## src/rtl/q_update_unit_pkg.sv

```systemverilog
// Shared types and constants for the Q-learning temporal-difference update unit.
// Q_UPDATE_SAT_EN selects saturating rather than wrapping narrowing in q_update_unit and q_fxp_mul.
package q_pkg;

  localparam int Q_DATA_LENGTH     = 32;
  localparam int Q_KQFACTOR_LENGTH = 16;

  localparam logic [Q_DATA_LENGTH-1:0] Q_ONE     = 32'h0001_0000;
  localparam logic [Q_DATA_LENGTH-1:0] Q_SAT_MAX = 32'h7FFF_FFFF;
  localparam logic [Q_DATA_LENGTH-1:0] Q_SAT_MIN = 32'h8000_0000;

  localparam logic [1:0] ACT_LEFT  = 2'd0;
  localparam logic [1:0] ACT_UP    = 2'd1;
  localparam logic [1:0] ACT_RIGHT = 2'd2;
  localparam logic [1:0] ACT_DOWN  = 2'd3;

  typedef enum logic [2:0] {
    ST_IDLE  = 3'd0,
    ST_MAX1  = 3'd1,
    ST_MAX2  = 3'd2,
    ST_GMUL  = 3'd3,
    ST_TDERR = 3'd4,
    ST_AMUL  = 3'd5,
    ST_WRITE = 3'd6
  } q_state_e;

endpackage

```

## src/rtl/q_update_unit_if.sv

```systemverilog
// Transition-in / Q-storage-write-out bundle of the update unit.
// master = transition source and storage side, slave = q_update_unit.
interface q_update_unit_if
  import q_pkg::*;
#(
  parameter int DATA_LENGTH = Q_DATA_LENGTH
);
  logic                     in_valid;
  logic                     in_ready;
  logic [1:0]               action;
  logic [DATA_LENGTH-1:0]   q_sa;
  logic [4*DATA_LENGTH-1:0] q_next;
  logic [DATA_LENGTH-1:0]   reward;
  logic [DATA_LENGTH-1:0]   alpha;
  logic [DATA_LENGTH-1:0]   gamma;
  logic                     terminal;
  logic                     w_en;
  logic [3:0]               action_decode;
  logic [DATA_LENGTH-1:0]   w_data;
  logic [1:0]               best_next_action;

  modport master (
    output in_valid, action, q_sa, q_next, reward, alpha, gamma, terminal,
    input  in_ready, w_en, action_decode, w_data, best_next_action
  );

  modport slave (
    input  in_valid, action, q_sa, q_next, reward, alpha, gamma, terminal,
    output in_ready, w_en, action_decode, w_data, best_next_action
  );
endinterface

```

## src/rtl/q_update_unit_mul.sv

```systemverilog
// Signed fixed-point multiply: full product, arithmetic shift by the fraction width, narrow.
// Q_UPDATE_SAT_EN: saturate on overflow; otherwise keep the low bits (two's-complement wrap).
module q_fxp_mul
  import q_pkg::*;
#(
  parameter int DATA_LENGTH     = Q_DATA_LENGTH,
  parameter int KQFACTOR_LENGTH = Q_KQFACTOR_LENGTH
) (
  input  logic signed [DATA_LENGTH-1:0] a_i,
  input  logic signed [DATA_LENGTH-1:0] b_i,
  output logic signed [DATA_LENGTH-1:0] p_o
);

  logic signed [2*DATA_LENGTH-1:0] prod_s;
  logic signed [2*DATA_LENGTH-1:0] shifted_s;

  // Product scaled back to the Q format.
  always_comb begin
    prod_s    = a_i * b_i;
    shifted_s = prod_s >>> KQFACTOR_LENGTH;
  end

`ifdef Q_UPDATE_SAT_EN
  // In range only when every bit above the result's sign bit matches it.
  always_comb begin
    if ((&shifted_s[2*DATA_LENGTH-1:DATA_LENGTH-1]) || ~(|shifted_s[2*DATA_LENGTH-1:DATA_LENGTH-1])) begin
      p_o = shifted_s[DATA_LENGTH-1:0];
    end else if (shifted_s[2*DATA_LENGTH-1]) begin
      p_o = Q_SAT_MIN;
    end else begin
      p_o = Q_SAT_MAX;
    end
  end
`else
  logic unused_hi_s;
  assign unused_hi_s = ^shifted_s[2*DATA_LENGTH-1:DATA_LENGTH];
  assign p_o         = shifted_s[DATA_LENGTH-1:0];
`endif

endmodule

```

## src/rtl/q_update_unit.sv

```systemverilog
// Q(s,a) <= Q(s,a) + alpha*(reward + gamma*max Q(s') - Q(s,a)), one transition per 7 cycles.
// Q_UPDATE_SAT_EN: saturating narrowing of every add/sub/mul; default wraps.
module q_update_unit
  import q_pkg::*;
#(
  parameter int DATA_LENGTH     = Q_DATA_LENGTH,
  parameter int KQFACTOR_LENGTH = Q_KQFACTOR_LENGTH
) (
  input  logic            clk,
  input  logic            reset,
  q_update_unit_if.slave  bus
);

  q_state_e state_q, state_d;

  logic [1:0]                action_q;
  logic [4*DATA_LENGTH-1:0]  q_next_q;
  logic signed [DATA_LENGTH-1:0] q_sa_q, reward_q, alpha_q, gamma_q;
  logic                      terminal_q;
  logic signed [DATA_LENGTH-1:0] max01_q, max23_q, max_q, g_q, td_q, w_data_q;
  logic [1:0]                idx01_q, idx23_q, best_q;
  logic                      w_en_q;
  logic [3:0]                decode_q;

  logic signed [DATA_LENGTH-1:0] lane_s [4];
  logic signed [DATA_LENGTH-1:0] mul_a_s, mul_b_s, mul_p_s;

  function automatic logic signed [DATA_LENGTH-1:0] add_n(input logic signed [DATA_LENGTH-1:0] a,
                                                          input logic signed [DATA_LENGTH-1:0] b);
`ifdef Q_UPDATE_SAT_EN
    logic signed [DATA_LENGTH:0] s;
    s = {a[DATA_LENGTH-1], a} + {b[DATA_LENGTH-1], b};
    if (s[DATA_LENGTH] != s[DATA_LENGTH-1]) begin
      add_n = s[DATA_LENGTH] ? Q_SAT_MIN : Q_SAT_MAX;
    end else begin
      add_n = s[DATA_LENGTH-1:0];
    end
`else
    add_n = a + b;
`endif
  endfunction

  function automatic logic signed [DATA_LENGTH-1:0] sub_n(input logic signed [DATA_LENGTH-1:0] a,
                                                          input logic signed [DATA_LENGTH-1:0] b);
`ifdef Q_UPDATE_SAT_EN
    logic signed [DATA_LENGTH:0] s;
    s = {a[DATA_LENGTH-1], a} - {b[DATA_LENGTH-1], b};
    if (s[DATA_LENGTH] != s[DATA_LENGTH-1]) begin
      sub_n = s[DATA_LENGTH] ? Q_SAT_MIN : Q_SAT_MAX;
    end else begin
      sub_n = s[DATA_LENGTH-1:0];
    end
`else
    sub_n = a - b;
`endif
  endfunction

  function automatic logic [3:0] one_hot(input logic [1:0] act);
    case (act)
      ACT_LEFT:  one_hot = 4'b0001;
      ACT_UP:    one_hot = 4'b0010;
      ACT_RIGHT: one_hot = 4'b0100;
      ACT_DOWN:  one_hot = 4'b1000;
      default:   one_hot = 4'b0000;
    endcase
  endfunction

  // Unpack the latched next-state lanes.
  always_comb begin
    for (int i = 0; i < 4; i++) begin
      lane_s[i] = q_next_q[i*DATA_LENGTH +: DATA_LENGTH];
    end
  end

  // One multiplier serves gamma*max in GMUL and alpha*td in AMUL.
  always_comb begin
    mul_a_s = alpha_q;
    mul_b_s = td_q;
    case (state_q)
      ST_GMUL: begin
        mul_a_s = gamma_q;
        mul_b_s = max_q;
      end
      default: begin
        mul_a_s = alpha_q;
        mul_b_s = td_q;
      end
    endcase
  end

  q_fxp_mul #(
    .DATA_LENGTH     (DATA_LENGTH),
    .KQFACTOR_LENGTH (KQFACTOR_LENGTH)
  ) u_mul (
    .a_i (mul_a_s),
    .b_i (mul_b_s),
    .p_o (mul_p_s)
  );

  // State register.
  always_ff @(posedge clk or posedge reset) begin
    if (reset) begin
      state_q <= ST_IDLE;
    end else begin
      state_q <= state_d;
    end
  end

  // Fixed pipeline walk; only IDLE waits on the handshake.
  always_comb begin
    state_d = state_q;
    case (state_q)
      ST_IDLE:  state_d = bus.in_valid ? ST_MAX1 : ST_IDLE;
      ST_MAX1:  state_d = ST_MAX2;
      ST_MAX2:  state_d = ST_GMUL;
      ST_GMUL:  state_d = ST_TDERR;
      ST_TDERR: state_d = ST_AMUL;
      ST_AMUL:  state_d = ST_WRITE;
      ST_WRITE: state_d = ST_IDLE;
      default:  state_d = ST_IDLE;
    endcase
  end

  // Datapath: operand capture and per-state results; ties keep the lower lane.
  always_ff @(posedge clk or posedge reset) begin
    if (reset) begin
      action_q   <= 2'd0;
      q_next_q   <= {(4*DATA_LENGTH){1'b0}};
      q_sa_q     <= {DATA_LENGTH{1'b0}};
      reward_q   <= {DATA_LENGTH{1'b0}};
      alpha_q    <= {DATA_LENGTH{1'b0}};
      gamma_q    <= {DATA_LENGTH{1'b0}};
      terminal_q <= 1'b0;
      max01_q    <= {DATA_LENGTH{1'b0}};
      max23_q    <= {DATA_LENGTH{1'b0}};
      max_q      <= {DATA_LENGTH{1'b0}};
      g_q        <= {DATA_LENGTH{1'b0}};
      td_q       <= {DATA_LENGTH{1'b0}};
      w_data_q   <= {DATA_LENGTH{1'b0}};
      idx01_q    <= 2'd0;
      idx23_q    <= 2'd0;
      best_q     <= 2'd0;
    end else begin
      case (state_q)
        ST_IDLE: begin
          if (bus.in_valid) begin
            action_q   <= bus.action;
            q_next_q   <= bus.q_next;
            q_sa_q     <= bus.q_sa;
            reward_q   <= bus.reward;
            alpha_q    <= bus.alpha;
            gamma_q    <= bus.gamma;
            terminal_q <= bus.terminal;
          end
        end
        ST_MAX1: begin
          max01_q <= (lane_s[0] >= lane_s[1]) ? lane_s[0] : lane_s[1];
          idx01_q <= (lane_s[0] >= lane_s[1]) ? 2'd0 : 2'd1;
          max23_q <= (lane_s[2] >= lane_s[3]) ? lane_s[2] : lane_s[3];
          idx23_q <= (lane_s[2] >= lane_s[3]) ? 2'd2 : 2'd3;
        end
        ST_MAX2: begin
          if (max01_q >= max23_q) begin
            best_q <= idx01_q;
            max_q  <= terminal_q ? {DATA_LENGTH{1'b0}} : max01_q;
          end else begin
            best_q <= idx23_q;
            max_q  <= terminal_q ? {DATA_LENGTH{1'b0}} : max23_q;
          end
        end
        ST_GMUL:  g_q      <= mul_p_s;
        ST_TDERR: td_q     <= sub_n(add_n(reward_q, g_q), q_sa_q);
        ST_AMUL:  w_data_q <= add_n(q_sa_q, mul_p_s);
        default: ;
      endcase
    end
  end

  // Write strobe and decode are registered so they are live exactly in WRITE.
  always_ff @(posedge clk or posedge reset) begin
    if (reset) begin
      w_en_q   <= 1'b0;
      decode_q <= 4'b0000;
    end else begin
      w_en_q   <= (state_q == ST_AMUL);
      decode_q <= (state_q == ST_AMUL) ? one_hot(action_q) : 4'b0000;
    end
  end

  assign bus.in_ready         = (state_q == ST_IDLE);
  assign bus.w_en             = w_en_q;
  assign bus.action_decode    = decode_q;
  assign bus.w_data           = w_data_q;
  assign bus.best_next_action = best_q;

endmodule

```

## src/flat_wrapper.sv

```systemverilog
// flat-port wrapper written by rule: the top's interface ports become plain ports
module q_update_unit_flat import q_pkg::*;
#(
  parameter int DATA_LENGTH     = Q_DATA_LENGTH,
  parameter int KQFACTOR_LENGTH = Q_KQFACTOR_LENGTH
)
  (clk, reset, bus_in_valid, bus_action, bus_q_sa, bus_q_next, bus_reward, bus_alpha, bus_gamma, bus_terminal, bus_in_ready, bus_w_en, bus_action_decode, bus_w_data, bus_best_next_action);
  q_update_unit_if #(.DATA_LENGTH(DATA_LENGTH)) bus_i ();
  input  logic clk;
  input  logic reset;
  input wire logic [$bits(bus_i.in_valid)-1:0] bus_in_valid;
  input wire logic [$bits(bus_i.action)-1:0] bus_action;
  input wire logic [$bits(bus_i.q_sa)-1:0] bus_q_sa;
  input wire logic [$bits(bus_i.q_next)-1:0] bus_q_next;
  input wire logic [$bits(bus_i.reward)-1:0] bus_reward;
  input wire logic [$bits(bus_i.alpha)-1:0] bus_alpha;
  input wire logic [$bits(bus_i.gamma)-1:0] bus_gamma;
  input wire logic [$bits(bus_i.terminal)-1:0] bus_terminal;
  output wire logic [$bits(bus_i.in_ready)-1:0] bus_in_ready;
  output wire logic [$bits(bus_i.w_en)-1:0] bus_w_en;
  output wire logic [$bits(bus_i.action_decode)-1:0] bus_action_decode;
  output wire logic [$bits(bus_i.w_data)-1:0] bus_w_data;
  output wire logic [$bits(bus_i.best_next_action)-1:0] bus_best_next_action;
  assign bus_i.in_valid = bus_in_valid;
  assign bus_i.action = bus_action;
  assign bus_i.q_sa = bus_q_sa;
  assign bus_i.q_next = bus_q_next;
  assign bus_i.reward = bus_reward;
  assign bus_i.alpha = bus_alpha;
  assign bus_i.gamma = bus_gamma;
  assign bus_i.terminal = bus_terminal;
  assign bus_in_ready = bus_i.in_ready;
  assign bus_w_en = bus_i.w_en;
  assign bus_action_decode = bus_i.action_decode;
  assign bus_w_data = bus_i.w_data;
  assign bus_best_next_action = bus_i.best_next_action;
  q_update_unit #(.DATA_LENGTH(DATA_LENGTH), .KQFACTOR_LENGTH(KQFACTOR_LENGTH)) u_core (.clk(clk), .reset(reset), .bus(bus_i));
endmodule
```

## config.mk

```make
export PLATFORM = ihp-sg13g2
export DESIGN_NAME = q_update_unit_flat
export DESIGN_NICKNAME = d
export VERILOG_FILES = /design/src/rtl/q_update_unit_pkg.sv /design/src/rtl/q_update_unit_if.sv /design/src/rtl/q_update_unit_mul.sv /design/src/rtl/q_update_unit.sv /design/src/flat_wrapper.sv
export SDC_FILE = /design/constraint.sdc
export NUM_CORES = 2
export LEC_CHECK = 0
export ABC_AREA = 1
export ABC_CLOCK_PERIOD_IN_PS = 13800
export BUFFER_PORTS_ARGS = -buffer_cell sg13g2_buf_2
export CAP_MARGIN = 20
export CORE_UTILIZATION = 55
export CTS_CLUSTER_SIZE = 6
export DETAILED_ROUTE_END_ITERATION = 10
export PLACE_DENSITY = 0.7
export SLEW_MARGIN = 20
export SYNTH_ARGS = -nofsm -noshare
export SYNTH_HDL_FRONTEND = slang
export SYNTH_SLANG_ARGS = --single-unit
```

## constraint.sdc

```tcl
create_clock -name clk -period 13.8 [get_ports clk]
set_clock_uncertainty 0.1 [all_clocks]
set_input_delay 2.07 -clock clk [delete_from_list [all_inputs] [get_ports clk]]
set_output_delay 2.07 -clock clk [all_outputs]
set_load 0.05 [all_outputs]
```

== Yosys cells after proc, flatten, opt, wreduce, memory -nomap -nowiden ==
Index checks and enable logic that the tools add are counted.
W data, S select, Z words.

* Register bits: 465
* Output and inout port bits: 40

* $add $sub $neg: 3
* Multiply operators: 1
* Magnitude comparators: 3
* Eq/ne operators: 8
* Multiplexer cells: 14
* Reductions and logical operators: 3

{| class="wikitable"
|+ Operators with widths
! cell !! number
|-
| $mux W32 || 7
|-
| $ge A32 B32 Y1 || 3
|-
| $add A32 B32 Y32 || 2
|-
| $mul A32 B32 Y48 || 1
|-
| $sub A32 B32 Y32 || 1
|-
| $pmux W3 S6 || 1
|-
| $pmux W4 S4 || 1
|-
| $eq A3 B2 Y1 const B || 2
|-
| $eq A3 B3 Y1 const B || 2
|-
| $eq A2 B2 Y1 const B || 2
|-
| $mux W4 || 1
|-
| $eq A3 B1 Y1 const B || 1
|-
| $logic_not A3 Y1 || 1
|-
| $mux W1 || 3
|-
| $eq A2 B1 Y1 const B || 1
|-
| $logic_not A2 Y1 || 1
|-
| $mux W2 || 1
|-
| $reduce_and A2 Y1 || 1
|}

== Longest topological paths before layout ==
* Depth after elaboration: 4
* Depth in mapped cells: 83

== Hierarchy ==
From an unflattened synthesis, not the netlist that was laid out.

* Cells, all modules: 9038
* Area total of the unflattened synthesis: 106914.2 µm²

{| class="wikitable"
|+ Modules (own cells, without submodules)
! module !! instances !! cells each !! area an instance (µm²) !! seq. area each (µm²)
|-
| q_fxp_mul || 1 || 6212 || 62981.9 || 0.0
|-
| q_update_unit || 1 || 2826 || 43932.3 || 22730.8
|}

== Least setup slack after synthesis ==
No wires, ideal clock.

* Path kind: reg2reg
* Start: register u_core.state_q[0]
* End: register u_core.w_data_q[30] (netlist: u_core.bus.w_data[30])
* Arrival time: 5.217 ns
* Setup slack: 8.359 ns
* Cell stages (with the launch flop): 58
* Path buffers: 14
* Clock period less this slack: 5.441 ns
* Path through: dfrbpq_1 -> buf_16 -> nand3_1 -> buf_8 -> buf_16 -> buf_16 -> buf_16 -> buf_16 -> buf_16 -> buf_16 -> buf_16 -> buf_16 -> buf_8 -> buf_8 -> o21ai_1 -> buf_1 -> buf_4 -> nor2_1 -> [22 not listed] -> nand2_2 -> nand2_2 -> nand2_2 -> nand2_2 -> nand2_2 -> nand2_2 -> nand3_1 -> nand2_2 -> nand2_1 -> nand2_2 -> xnor2_1 -> nor2_2 -> nand2_2 -> nand2_1 -> nand2_2 -> nand2b_1 -> xnor2_1 -> a21oi_1

* Cells in the longest elaborated chain, start to end: 4
* Elaborated cells on any way between the ends: 6
* Classes of those cells: add/sub (1); mul (1); eq/ne (2); mux (2)

{| class="wikitable"
|+ Ends and longest elaborated chain
! what !! line !! source
|-
| start: declaration || q_update_unit.sv:14 || <nowiki>q_state_e state_q, state_d;</nowiki>
|-
| start signal: assignment || q_update_unit.sv:105 || <nowiki>state_q <= state_d;</nowiki>
|-
| $eq A3 B2 Y1 || q_update_unit.sv:79 || <nowiki>case (state_q)</nowiki>
|-
| $mux W32 || q_update_unit.sv:79 ||
|-
| $mul A32 B32 Y48 || q_update_unit_mul.sv:19 || <nowiki>prod_s = a_i * b_i;</nowiki>
|-
| $add A32 B32 Y32 || q_update_unit.sv:39 || <nowiki>add_n = a + b;</nowiki>
|-
| end signal: assignment || q_update_unit.sv:139 || <nowiki>w_data_q <= {DATA_LENGTH{1'b0}};</nowiki>
|-
| end signal: assignment || q_update_unit.sv:173 || <nowiki>ST_AMUL: w_data_q <= add_n(q_sa_q, mul_p_s);</nowiki>
|-
| end: declaration || q_update_unit.sv:20 || <nowiki>logic signed [DATA_LENGTH-1:0] max01_q, max23_q, max_q, g_q, td_q, w_data_q;</nowiki>
|}

Parallel ways exist; a longest one is shown, timed or not.
A chain may end at the register's enable or synchronous reset.

== Worst setup path in the final report ==
* Start: register u_core.state_q[2]
* End: register u_core.w_data_q[31] (netlist: u_core.bus.w_data[31])

The elaborated chain is that of the path after synthesis.

==> metrics.log <==
[metrics] status: complete, but fails checks
[metrics] failing checks: max-fanout violations
[metrics] post-synthesis area per instance: 11.98 um^2
[metrics] Vias per Instance: 6.110
[metrics] number of cells in the finished layout apart from fillers: 9221
[metrics] IO Port Bufs: 301
[metrics] maximum buffer depth of the clock tree: 3
[metrics] Max Fclk: 130.1 MHz
[metrics] Slew Viols, Final: 0
[metrics] library cell contributing the largest single delay on the critical path: a21oi_1
[metrics] per-cell routed wire length: 27.07 um
[metrics] Final Wtd Congestion: 0.5725
[metrics] Num Clock Sinks: 464
[metrics] R2R Setup Slk: 6.11 ns
[metrics] # setup viols final: 0
[metrics] cts repair resizes: 0
[metrics] TritonCTS buffer count: 95
[metrics] net count after synthesis: 9062
[metrics] proportion of synthesized chip area in sequential cells: 0.2156
[metrics] NumNets Final: 9482
[metrics] Hold Crit Class: reg -> reg
[metrics] unrepaired setup endpoints after global routing: false
[metrics] number of DRC violations after detailed routing: 0
[metrics] library cell with the highest instance count after synthesis: nor2_1
[metrics] final hold viol count: 0
[metrics] ranking of synthesized cells by instance count: nor2_1 (1349), nand2_1 (1092), xor2_1 (1069)
[metrics] number of cells after detailed placement: 9123
[metrics] total congestion overflow: 0
[metrics] root buffer cell: buf_16
[metrics] pin count of the biggest net entering global routing: 17
[metrics] Overall Global Routing Usage: 0.1412
[metrics] first-pass GRT wire length: 375700 um
[metrics] number of storage elements in the synthesis netlist: 464
[metrics] cell family with most CP delay: XOR/XNOR gates
[metrics] CTS HTree Levels: 4
[metrics] number of buffers and inverters on the critical path: 10
[metrics] residual antenna-violating net count after detailed routing: 0
[metrics] TritonCTS clock tree: done
[metrics] clock input transition at the sequential cells of the worst setup and hold paths: 0.02 ns
[metrics] Slew @ Worst Pin: 0.9901 ns
[metrics] via count of the first global-routing pass: 55150
[metrics] Netlist cell types: 37
[metrics] area enclosed by the die boundary: 0.2235 mm^2
[metrics] post-synthesis instance total: 8800
[metrics] Fin Hold WS: 0.1736 ns
[metrics] data arrival time at the worst-slack endpoint: 7.79 ns
[metrics] category of the worst setup path launch point: flop
[metrics] total wire length after detailed routing: 249600 um
[metrics] number of vias after detailed routing: 56340
[metrics] hold-fix buffer count after cts: 0
[metrics] yosys warns: 1
[metrics] required arrival time at the worst endpoint: 13.91 ns
[metrics] path type of the worst setup path: reg -> reg
[metrics] count of boundary I/O pins: 302
[metrics] instance area after placement: 0.1061 mm^2
[metrics] Core Rows: 115
[metrics] Initial Utilization: 0.5546
[metrics] prevailing post-synth register cell: dfrbpq_1
[metrics] number of inserted diodes: 0
[metrics] number of antenna violations at the first check in global routing: 0
[metrics] cells taking the most area after synthesis: dfrbpq_1 (22%), xor2_1 (15%), xnor2_1 (9.9%), nor2_1 (9.3%), nand2_1 (7.5%)
[metrics] clock latency on the worst-skew pair: 0.33 ns
[metrics] max-fanout violation count: 1
[metrics] Tap Cells: 0
[metrics] CP Max Fanout: 8
[metrics] drt first-iter violations: 3309
[metrics] crit share post-route: 0.5571
[metrics] chip width: 472.8 um
[metrics] count of filler cells inserted in the layout: 11020
[metrics] Setup Total Neg Slack: 0 ns
[metrics] Yosys top cell area share: 0.2156
[metrics] # Post-CTS Setup Buffers: 0
[metrics] cell taking the most area after synthesis: dfrbpq_1
[metrics] area inside the core boundary: 0.1901 mm^2
[metrics] cell area after layout: 0.1105 mm^2
[metrics] fin crit period: 7.687 ns
[metrics] headroom to the max-slew limit: 0.6051
[metrics] Final HPWL DP: 214600 um
[metrics] slowest stage delay, CP: 0.40 ns
[metrics] netlist area before placement: 0.1054 mm^2
[metrics] share of post-route cells with drive strength above 1: 0.07635
[metrics] maxcap violations: 0
[metrics] total iterations of the first detailed-routing run: 5
[metrics] die height: 472.8 um
[metrics] area growth from synthesis to layout: 4.852%
[metrics] type of element capturing the critical path: flop
## through the flow
stage | util | worst slack, ns
global placement | 0.5583 | 6.323
floorplan | - | 3.626
finish | 0.5815 | 6.113
detailed placement | 0.5583 | 6.092
global route | 0.5815 | 5.285
CTS | 0.5815 | 6.082
## state kept, by name, summed over array words and instances (netlist names), 2 cells and up
register / cells
u_core.idx23_q: 2
u_core.alpha_q: 32
u_core.max01_q: 32
u_core.bus.w_data: 32
u_core.reward_q: 32
u_core.max_q: 32
u_core.q_next_q: 128
u_core.max23_q: 32
u_core.bus.action_decode: 4
u_core.g_q: 32
u_core.gamma_q: 32
u_core.q_sa_q: 32
u_core.state_q: 3
u_core.action_q: 2
u_core.bus.best_next_action: 2
u_core.td_q: 32
## worst paths after layout
path	start	cells past startpoint	endpoint
max in group asynchronous	reset	10	u_core.gamma_q[10]$_DFFE_PP0P_
min reg2reg	u_core.action_q[1]$_DFFE_PP0P_	1	u_core.bus.action_decode[0]$_DFF_PP0_
min	u_core.action_q[1]$_DFFE_PP0P_	1	u_core.bus.action_decode[0]$_DFF_PP0_
max	u_core.state_q[2]$_DFF_PP0_	55	u_core.bus.w_data[31]$_DFFE_PP0P_
max reg2reg	u_core.state_q[2]$_DFF_PP0_	55	u_core.bus.w_data[31]$_DFFE_PP0P_
min in group asynchronous	reset	2	u_core.reward_q[24]$_DFFE_PP0P_
## routing by layer
| metal | up-vias | GRT usage | wire length [um] |
|---|---|---|---|
| Metal1 | 28870 | - | - |
| Metal2 | 25570 | 0.3295 | 120700 |
| Metal3 | 1861 | 0.2339 | 112400 |
| Metal4 | 49 | 0.008537 | 15520 |
| Metal5 | - | 0.001173 | 972 |
## layout by cell type, fill, tap and decap left out, drive strengths merged, types with 13 or more instances in the layout
master     n
nor2    1402
nand2   1276
xor2    1069
buf      874
inv      755
xnor2    717
a21oi    608
dfrbpq   464
nand3    351
o21ai    331
a21o     285
and2     275
nand2b   250
nor2b    222
a22oi    164
mux2      97
nor3      21
nand3b    15
or2       13
## cell type report
type                       count  area (um^2)  area share
multi-input combinational   7128        72940      0.6599
sequential                   464        22730      0.2056
timing repair buffer         777         6185     0.05596
clock buffer                  97         4400     0.03980
inverter                     754         4271     0.03864
clock inverter                 1        10.89  0.00009849
## worst reg2reg max path: cells and delay by family (launching register included)
kind | cells | stage delay, ns
compound gates | 3 | 0.64
flops | 1 | 0.27
simple gates | 27 | 2.09
buf+inv | 10 | 1.73
xor+xnor | 15 | 2.72
## logic make-up after synthesis
kind of cell,after synthesis,synth area share
xor gates and xnor gates,1786,0.2459
AOI/OAI and AO/OA,1399,0.1344
and+or+nand+nor,3846,0.2949
muxes,97,0.01670
buffers and inverters,1208,0.09251
DFF,464,0.2156
Power is not shown: default switching activity piles up to over one toggle a cycle in this logic, so the estimate is an artifact.
